$ cat config.mk
export PLATFORM = asap7
export DESIGN_NAME = mem_arbiter_rv32
export DESIGN_NICKNAME = d
export VERILOG_FILES = /design/src/rtl/memarb_pkg.sv /design/src/rtl/mem_arb_pick.sv /design/src/rtl/mem_arbiter_rv32.sv
export SDC_FILE = /design/constraint.sdc
export NUM_CORES = 1
export LEC_CHECK = 0
export CORE_MARGIN = 1.2
export CORE_UTILIZATION = 42
export CORNER = BC
export CTS_CLUSTER_DIAMETER = 5
export CTS_CLUSTER_SIZE = 30
export DETAILED_ROUTE_END_ITERATION = 8
export DONT_BUFFER_PORTS = 1
export GPL_ROUTABILITY_DRIVEN = 0
export PLACE_DENSITY = 0.68
export SKIP_LAST_GASP = 1
export SLEW_MARGIN = 10
export SYNTH_ARGS = -nofsm -noshare
export SYNTH_HDL_FRONTEND = slang
export SYNTH_SLANG_ARGS = --single-unit
$ cat constraint.sdc
# times in ps, capacitances in fF
create_clock -name iCLK -period 460 [get_ports iCLK]
set_input_delay 46 -clock iCLK [delete_from_list [all_inputs] [get_ports iCLK]]
set_output_delay 46 -clock iCLK [all_outputs]
set_load 1 [all_outputs]
$ cat src/rtl/memarb_pkg.sv
// ---------------------------------------------------------------------------
// memarb_pkg
// Shared types and constants for the main-memory arbiter slice.
//   state_t : arbiter FSM states (idle / I-side burst / D-side access / done)
//   owner_t : which requester currently owns, or last owned, the memory port
//   WORD_W, BE_W        : memory word width and byte-enable width
//   DEFAULT_LINE_WORDS  : default number of words per I-cache line
// Optional build macro used by the importing files: MEMARB_RR_EN.
// ---------------------------------------------------------------------------
package memarb_pkg;

   localparam int WORD_W             = 32;
   localparam int BE_W               = 4;
   localparam int DEFAULT_LINE_WORDS = 4;

   typedef enum logic [1:0] {
      ST_IDLE   = 2'd0,
      ST_IBURST = 2'd1,
      ST_DACC   = 2'd2,
      ST_FIN    = 2'd3
   } state_t;

   typedef enum logic {
      OWN_I = 1'b0,
      OWN_D = 1'b1
   } owner_t;

endpackage

$ cat src/rtl/mem_arb_pick.sv
// ---------------------------------------------------------------------------
// mem_arb_pick
// Combinational grant selection between the I-side refill request and the
// D-side load/store request.
//   iIREQ  : I-side request level
//   iDREQ  : D-side request level
//   iLAST  : owner of the previous grant (present only with MEMARB_RR_EN)
//   oGNT   : some request is pending and will be granted
//   oOWNER : side that receives the grant
// Build macro MEMARB_RR_EN: defined -> round-robin on ties (the side not
// granted last wins); undefined -> fixed priority, D-side wins ties.
// ---------------------------------------------------------------------------
module mem_arb_pick
   import memarb_pkg::*;
(
   input  logic   iIREQ,
   input  logic   iDREQ,
`ifdef MEMARB_RR_EN
   input  owner_t iLAST,
`endif
   output logic   oGNT,
   output owner_t oOWNER
);

   // A single requester always wins; only the tie case depends on the policy.
   always_comb begin
      oGNT   = iIREQ | iDREQ;
      oOWNER = OWN_D;
      if (iIREQ && iDREQ) begin
`ifdef MEMARB_RR_EN
         oOWNER = (iLAST == OWN_D) ? OWN_I : OWN_D;
`else
         oOWNER = OWN_D;
`endif
      end else if (iIREQ) begin
         oOWNER = OWN_I;
      end
   end

endmodule

$ cat src/rtl/mem_arbiter_rv32.sv
// ---------------------------------------------------------------------------
// mem_arbiter_rv32
// Shares the single main-memory port between the I-cache refill path and the
// D-side load/store path. I-side grants run a LINE_WORDS-beat read burst in
// index order 0..LINE_WORDS-1; D-side grants run one read or write beat.
// Ports:
//   iCLK, iRST                 : clock, synchronous active-high reset
//   iIREQ, iIADDR              : I-side refill request and miss address
//   oIDATA, oIVALID, oIWIDX    : refill word, its valid strobe, word index
//   oIDONE                     : one-cycle refill-complete pulse
//   iDREQ, iDWE, iDADDR,
//   iDWDATA, iDBE              : D-side request, write flag, address, data, BE
//   oDRDATA, oDDONE            : D-side read data and completion pulse
//   oMREQ, oMWE, oMADDR,
//   oMWDATA, oMBE              : memory beat request and its attributes
//   iMACK, iMRDATA             : memory beat accept and same-cycle read data
// Build macro MEMARB_RR_EN: enables round-robin tie breaking and the
// last-grant register; without it the D-side always wins ties.
// ---------------------------------------------------------------------------
module mem_arbiter_rv32
   import memarb_pkg::*;
#(
   parameter int LINE_WORDS = DEFAULT_LINE_WORDS,
   parameter int ADDR_W     = 32
)(
   input  logic                          iCLK,
   input  logic                          iRST,
   input  logic                          iIREQ,
   input  logic [ADDR_W-1:0]             iIADDR,
   output logic [WORD_W-1:0]             oIDATA,
   output logic                          oIVALID,
   output logic [$clog2(LINE_WORDS)-1:0] oIWIDX,
   output logic                          oIDONE,
   input  logic                          iDREQ,
   input  logic                          iDWE,
   input  logic [ADDR_W-1:0]             iDADDR,
   input  logic [WORD_W-1:0]             iDWDATA,
   input  logic [BE_W-1:0]               iDBE,
   output logic [WORD_W-1:0]             oDRDATA,
   output logic                          oDDONE,
   output logic                          oMREQ,
   output logic                          oMWE,
   output logic [ADDR_W-1:0]             oMADDR,
   output logic [WORD_W-1:0]             oMWDATA,
   output logic [BE_W-1:0]               oMBE,
   input  logic                          iMACK,
   input  logic [WORD_W-1:0]             iMRDATA
);

   localparam int                IDX_W    = $clog2(LINE_WORDS);
   localparam int                OFF_W    = IDX_W + 2;
   localparam int                BASE_W   = ADDR_W - OFF_W;
   localparam logic [IDX_W-1:0]  LAST_IDX = IDX_W'(LINE_WORDS - 1);

   state_t              r_state,  w_stateNext;
   logic [IDX_W-1:0]    r_idx,    w_idxNext;
   logic [BASE_W-1:0]   r_lbase,  w_lbaseNext;
   logic                r_mreq,   w_mreqNext;
   logic                r_mwe,    w_mweNext;
   logic [ADDR_W-1:0]   r_maddr,  w_maddrNext;
   logic [WORD_W-1:0]   r_mwdata, w_mwdataNext;
   logic [BE_W-1:0]     r_mbe,    w_mbeNext;
   logic [WORD_W-1:0]   r_idata,  w_idataNext;
   logic [IDX_W-1:0]    r_iwidx,  w_iwidxNext;
   logic                r_ivalid, w_ivalidNext;
   logic                r_idone,  w_idoneNext;
   logic [WORD_W-1:0]   r_drdata, w_drdataNext;
   logic                r_ddone,  w_ddoneNext;
   logic                w_gnt;
   owner_t              w_owner;
   logic                w_unused;
`ifdef MEMARB_RR_EN
   owner_t              r_lastGrant, w_lastGrantNext;
`endif

   // Line-offset bits of the miss address and byte bits of the D address
   // are deliberately dropped; the memory side only sees word addresses.
   assign w_unused = ^{iIADDR[OFF_W-1:0], iDADDR[1:0]};

   mem_arb_pick u_pick (
      .iIREQ  (iIREQ),
      .iDREQ  (iDREQ),
`ifdef MEMARB_RR_EN
      .iLAST  (r_lastGrant),
`endif
      .oGNT   (w_gnt),
      .oOWNER (w_owner)
   );

   // Next-state and next-output logic. Every memory-side output is computed
   // here one cycle ahead so that all ports come straight from flops. The
   // valid/done strobes default low so each one lasts exactly one cycle.
   always_comb begin
      w_stateNext  = r_state;
      w_idxNext    = r_idx;
      w_lbaseNext  = r_lbase;
      w_mreqNext   = r_mreq;
      w_mweNext    = r_mwe;
      w_maddrNext  = r_maddr;
      w_mwdataNext = r_mwdata;
      w_mbeNext    = r_mbe;
      w_idataNext  = r_idata;
      w_iwidxNext  = r_iwidx;
      w_ivalidNext = 1'b0;
      w_idoneNext  = 1'b0;
      w_drdataNext = r_drdata;
      w_ddoneNext  = 1'b0;
`ifdef MEMARB_RR_EN
      w_lastGrantNext = r_lastGrant;
`endif
      case (r_state)
         ST_IDLE: begin
            if (w_gnt) begin
`ifdef MEMARB_RR_EN
               w_lastGrantNext = w_owner;
`endif
               w_mreqNext = 1'b1;
               w_idxNext  = '0;
               if (w_owner == OWN_I) begin
                  w_stateNext = ST_IBURST;
                  w_lbaseNext = iIADDR[ADDR_W-1:OFF_W];
                  w_maddrNext = {iIADDR[ADDR_W-1:OFF_W], {OFF_W{1'b0}}};
                  w_mweNext   = 1'b0;
                  w_mbeNext   = '1;
               end else begin
                  w_stateNext  = ST_DACC;
                  w_maddrNext  = {iDADDR[ADDR_W-1:2], 2'b00};
                  w_mweNext    = iDWE;
                  w_mwdataNext = iDWDATA;
                  w_mbeNext    = iDWE ? iDBE : '1;
               end
            end
         end
         // The burst address is rebuilt from the latched line base so the
         // index never carries into the line base.
         ST_IBURST: begin
            if (iMACK) begin
               w_idataNext  = iMRDATA;
               w_iwidxNext  = r_idx;
               w_ivalidNext = 1'b1;
               if (r_idx == LAST_IDX) begin
                  w_stateNext = ST_FIN;
                  w_mreqNext  = 1'b0;
                  w_idoneNext = 1'b1;
               end else begin
                  w_idxNext   = r_idx + IDX_W'(1);
                  w_maddrNext = {r_lbase, r_idx + IDX_W'(1), 2'b00};
               end
            end
         end
         ST_DACC: begin
            if (iMACK) begin
               if (!r_mwe) begin
                  w_drdataNext = iMRDATA;
               end
               w_ddoneNext = 1'b1;
               w_mreqNext  = 1'b0;
               w_mweNext   = 1'b0;
               w_stateNext = ST_FIN;
            end
         end
         // Done pulse is already on the port this cycle; requests and acks
         // are ignored so the owner has time to drop its request.
         ST_FIN: begin
            w_stateNext = ST_IDLE;
         end
         default: begin
            w_stateNext = ST_IDLE;
         end
      endcase
   end

   // State and output registers; reset abandons any transaction in flight
   // without producing a done pulse.
   always_ff @(posedge iCLK) begin
      if (iRST) begin
         r_state  <= ST_IDLE;
         r_idx    <= '0;
         r_lbase  <= '0;
         r_mreq   <= 1'b0;
         r_mwe    <= 1'b0;
         r_maddr  <= '0;
         r_mwdata <= '0;
         r_mbe    <= '0;
         r_idata  <= '0;
         r_iwidx  <= '0;
         r_ivalid <= 1'b0;
         r_idone  <= 1'b0;
         r_drdata <= '0;
         r_ddone  <= 1'b0;
`ifdef MEMARB_RR_EN
         r_lastGrant <= OWN_D;
`endif
      end else begin
         r_state  <= w_stateNext;
         r_idx    <= w_idxNext;
         r_lbase  <= w_lbaseNext;
         r_mreq   <= w_mreqNext;
         r_mwe    <= w_mweNext;
         r_maddr  <= w_maddrNext;
         r_mwdata <= w_mwdataNext;
         r_mbe    <= w_mbeNext;
         r_idata  <= w_idataNext;
         r_iwidx  <= w_iwidxNext;
         r_ivalid <= w_ivalidNext;
         r_idone  <= w_idoneNext;
         r_drdata <= w_drdataNext;
         r_ddone  <= w_ddoneNext;
`ifdef MEMARB_RR_EN
         r_lastGrant <= w_lastGrantNext;
`endif
      end
   end

   assign oMREQ   = r_mreq;
   assign oMWE    = r_mwe;
   assign oMADDR  = r_maddr;
   assign oMWDATA = r_mwdata;
   assign oMBE    = r_mbe;
   assign oIDATA  = r_idata;
   assign oIWIDX  = r_iwidx;
   assign oIVALID = r_ivalid;
   assign oIDONE  = r_idone;
   assign oDRDATA = r_drdata;
   assign oDDONE  = r_ddone;

endmodule

==> results.toml <==
[timing]
fin_skew_ps = 3.78
final_hold_viol_count = 0
fmax_ghz = 3.70
fin_crit_ps = 270
slew_violations = 0
min_period_over_period = 0.587
finalSetupViolCount = 0
tns_ps = 0
worst_pin_slew_ps = 227
setup_ws_ps = 190
slew_headroom = 0.289
rsz0062_at_grt = "no"

[logic_synthesis]
synth_top_area_share = 0.465
synthFlopType = "DFFHQNx1"
synth.cell_area_sq_um = 106
synth_seq_area_share = 0.465
syn_inst = 812
ys_types = 28
syn_area_per_cell_sq_um = 0.130
synth_top_cell_by_area = "DFFHQNx1"
async_flop_share = 0
ys.warnings.count = 1
synth_seq_cells = 169
synth.area.top_cells = "DFFHQNx1 47%, OA211x2 14%, NAND2x1 10%, INVx1 6.2%, AO221x1 4.4%"

[worst_setup_path]
cp-startpoint = "r_state[0]"
worst-setup-path-type = "reg2reg"
cp.required_ps = 519
arrival_ps = 329
cp-end-kind = "flop"
cp_max_fo = 32
r2r-start = "r_state[0]"
startpoint_type = "flop"

[power]
power_density_mw_per_mm2 = 11600
vdd_drop_max_mv = 3.70
power_uw = 1430
p_leak_uw = 0.0715

[routing]
wl_per_cell_microns = 2.44
drc = 0
drtIter0Drc = 264
drtPass1Iterations = 4
ant_nets = 0
routed_wirelength_microns = 2630
viasPerCell = 7.48
vias = 8042

[placement]
portBuffers = 0
post-place-ws_ps = 195
dpl.hpwl_microns = 1610

[final_layout]
nets = 1084
diodes = 0
area_growth_pct = 16.8
drive_gt1_frac = 0.385
fill_cells = 1148

[floorplan]
coreArea_sq_um = 248
die_h_microns = 18.3
rows = 58
initial_core_util = 0.427
die_x_microns = 18.3
ios = 277
dieArea_sq_um = 334

[flow_run]
cap_violations = 0

[clock_network]
clk_path_buf_depth = 2
insertion_delay_ps = 63
h-tree-depth = 4
ctsResizeCount = 0
root_buffer = "BUFx4"
cts_tree = "built"
cts_buffers = 17
clock-sinks = 169
cts.clk_slew.worst_paths_ps = 15

[global_routing]
grt_max_degree = 79
grt_pass1_vias = 7033
grt_usage = 0.0884
grt.overflow.total = 0
grt_pass1_wl_microns = 3820

[worst_hold_path]
hold_start = "iDADDR[23]"
holdCritPathClass = "in2reg"

[outcome]
outcome = "complete, no violations"
==> logic make-up (layout without fill, tap and decap cells) <==
| logic type | Yosys count | in the layout | share of synthesized area |
|---|---|---|---|
| AO/OA/AOI/OAI | 235 | 235 | 0.259 |
| XOR/XNOR | 1 | 1 | 0.00151 |
| buffers and inverters | 228 | 374 | 0.125 |
| flip-flops | 169 | 169 | 0.465 |
| other | 1 | 2 | 0.000413 |
| AND/OR/NAND/NOR | 178 | 178 | 0.148 |
==> state kept, by name (all words and copies together), names as in the netlist <==
name	flops
oMBE	4
oMWDATA	32
r_idx	2
r_state	2
oIVALID	1
r_lbase	28
oMADDR	30
oDDONE	1
oIDATA	32
oDRDATA	32
oMWE	1
oMREQ	1
oIWIDX	2
oIDONE	1
==> final cells by class <==
type | count | area (sq um) | share of cell area
Clock buffer | 19 | 4.04 | 0.0326
Clock inverter | 13 | 3.08 | 0.0249
Inverter | 154 | 6.78 | 0.0548
Multi-Input combinational cell | 414 | 43.3 | 0.350
Sequential cell | 169 | 49.3 | 0.398
Tap cell | 116 | 3.38 | 0.0273
Tie cell | 2 | 0.0875 | 0.000707
Timing Repair Buffer | 188 | 13.8 | 0.111
==> worst paths after layout <==
check	endpoint	slack, ps	depth (start not counted)
worst min-delay path	oMADDR[23]	2	2
worst max-delay path	oMADDR[3]	190	4
worst max register to register	oMADDR[3]	190	4
worst min register to register	oIWIDX[0]	41	1
==> critical path: stages, from the launching register on <==
cell      delay, ps
DFFHQNx1         62
INVx2            47
AND2x2           64
AO222x2          50
OA211x2          26
==> stage by stage <==
stage	std cells	util	hold WS, ps	area, sq um
floorplan	813	-	39.1	106
finish	1075	0.499	2.29	124
CTS	1002	0.478	0.000805	118
global placement	859	0.416	40.2	103
global route	1075	0.499	-0.466	124
detailed placement	859	0.416	40.4	103
==> placed cells by master, fill, tap and decap left out, types with 3 or more instances in the layout <==
master / count
INVx1: 151
OA21x2: 8
AO32x1: 28
BUFx10: 16
OA211x2: 127
DFFHQNx1: 169
OR3x1: 3
AND3x1: 33
BUFx2: 184
INVx2: 3
CKINVDCx6p67: 4
AO21x1: 35
BUFx3: 4
NOR2x1: 6
NAND2x1: 126
AO221x1: 32
INVx5: 3
==> report_power, final <==
| part | leakage (uW) | switching [uW] | total (uW) | internal [uW] |
|---|---|---|---|---|
| logic | 0.0387 | 116 | 238 | 122 |
| registers | 0.0275 | 25.2 | 649 | 623 |
| clock network | 0.00533 | 267 | 545 | 278 |
| total | 0.0715 | 409 | 1430 | 1020 |
==> timing repair <==
| item | CTS | global route |
|---|---|---|
| endpoints found under the hold margin | 133 | 84 |
| hold buffers | 111 | 73 |
| setup buffers | 0 | 0 |
==> cells in the mapped netlist, types with 2 or more instances <==
| master | instances |
|---|---|
| AND3x1 | 33 |
| AND4x1 | 2 |
| AO21x1 | 35 |
| AO221x1 | 32 |
| AO222x2 | 2 |
| AO32x1 | 28 |
| BUFx2 | 52 |
| BUFx3 | 8 |
| BUFx6f | 13 |
| DFFHQNx1 | 169 |
| INVx1 | 151 |
| INVx2 | 3 |
| NAND2x1 | 126 |
| NOR2x1 | 6 |
| OA211x2 | 127 |
| OA21x2 | 8 |
| OR2x2 | 2 |
| OR3x1 | 5 |
==> metal layers <==
metal	GRT usage	routed length, microns
M4	0.0396	336
M6	0	0
M7	0	0
M3	0.163	1190
M5	0.0391	173
M2	0.194	927
(Power assumes the default switching activity.)
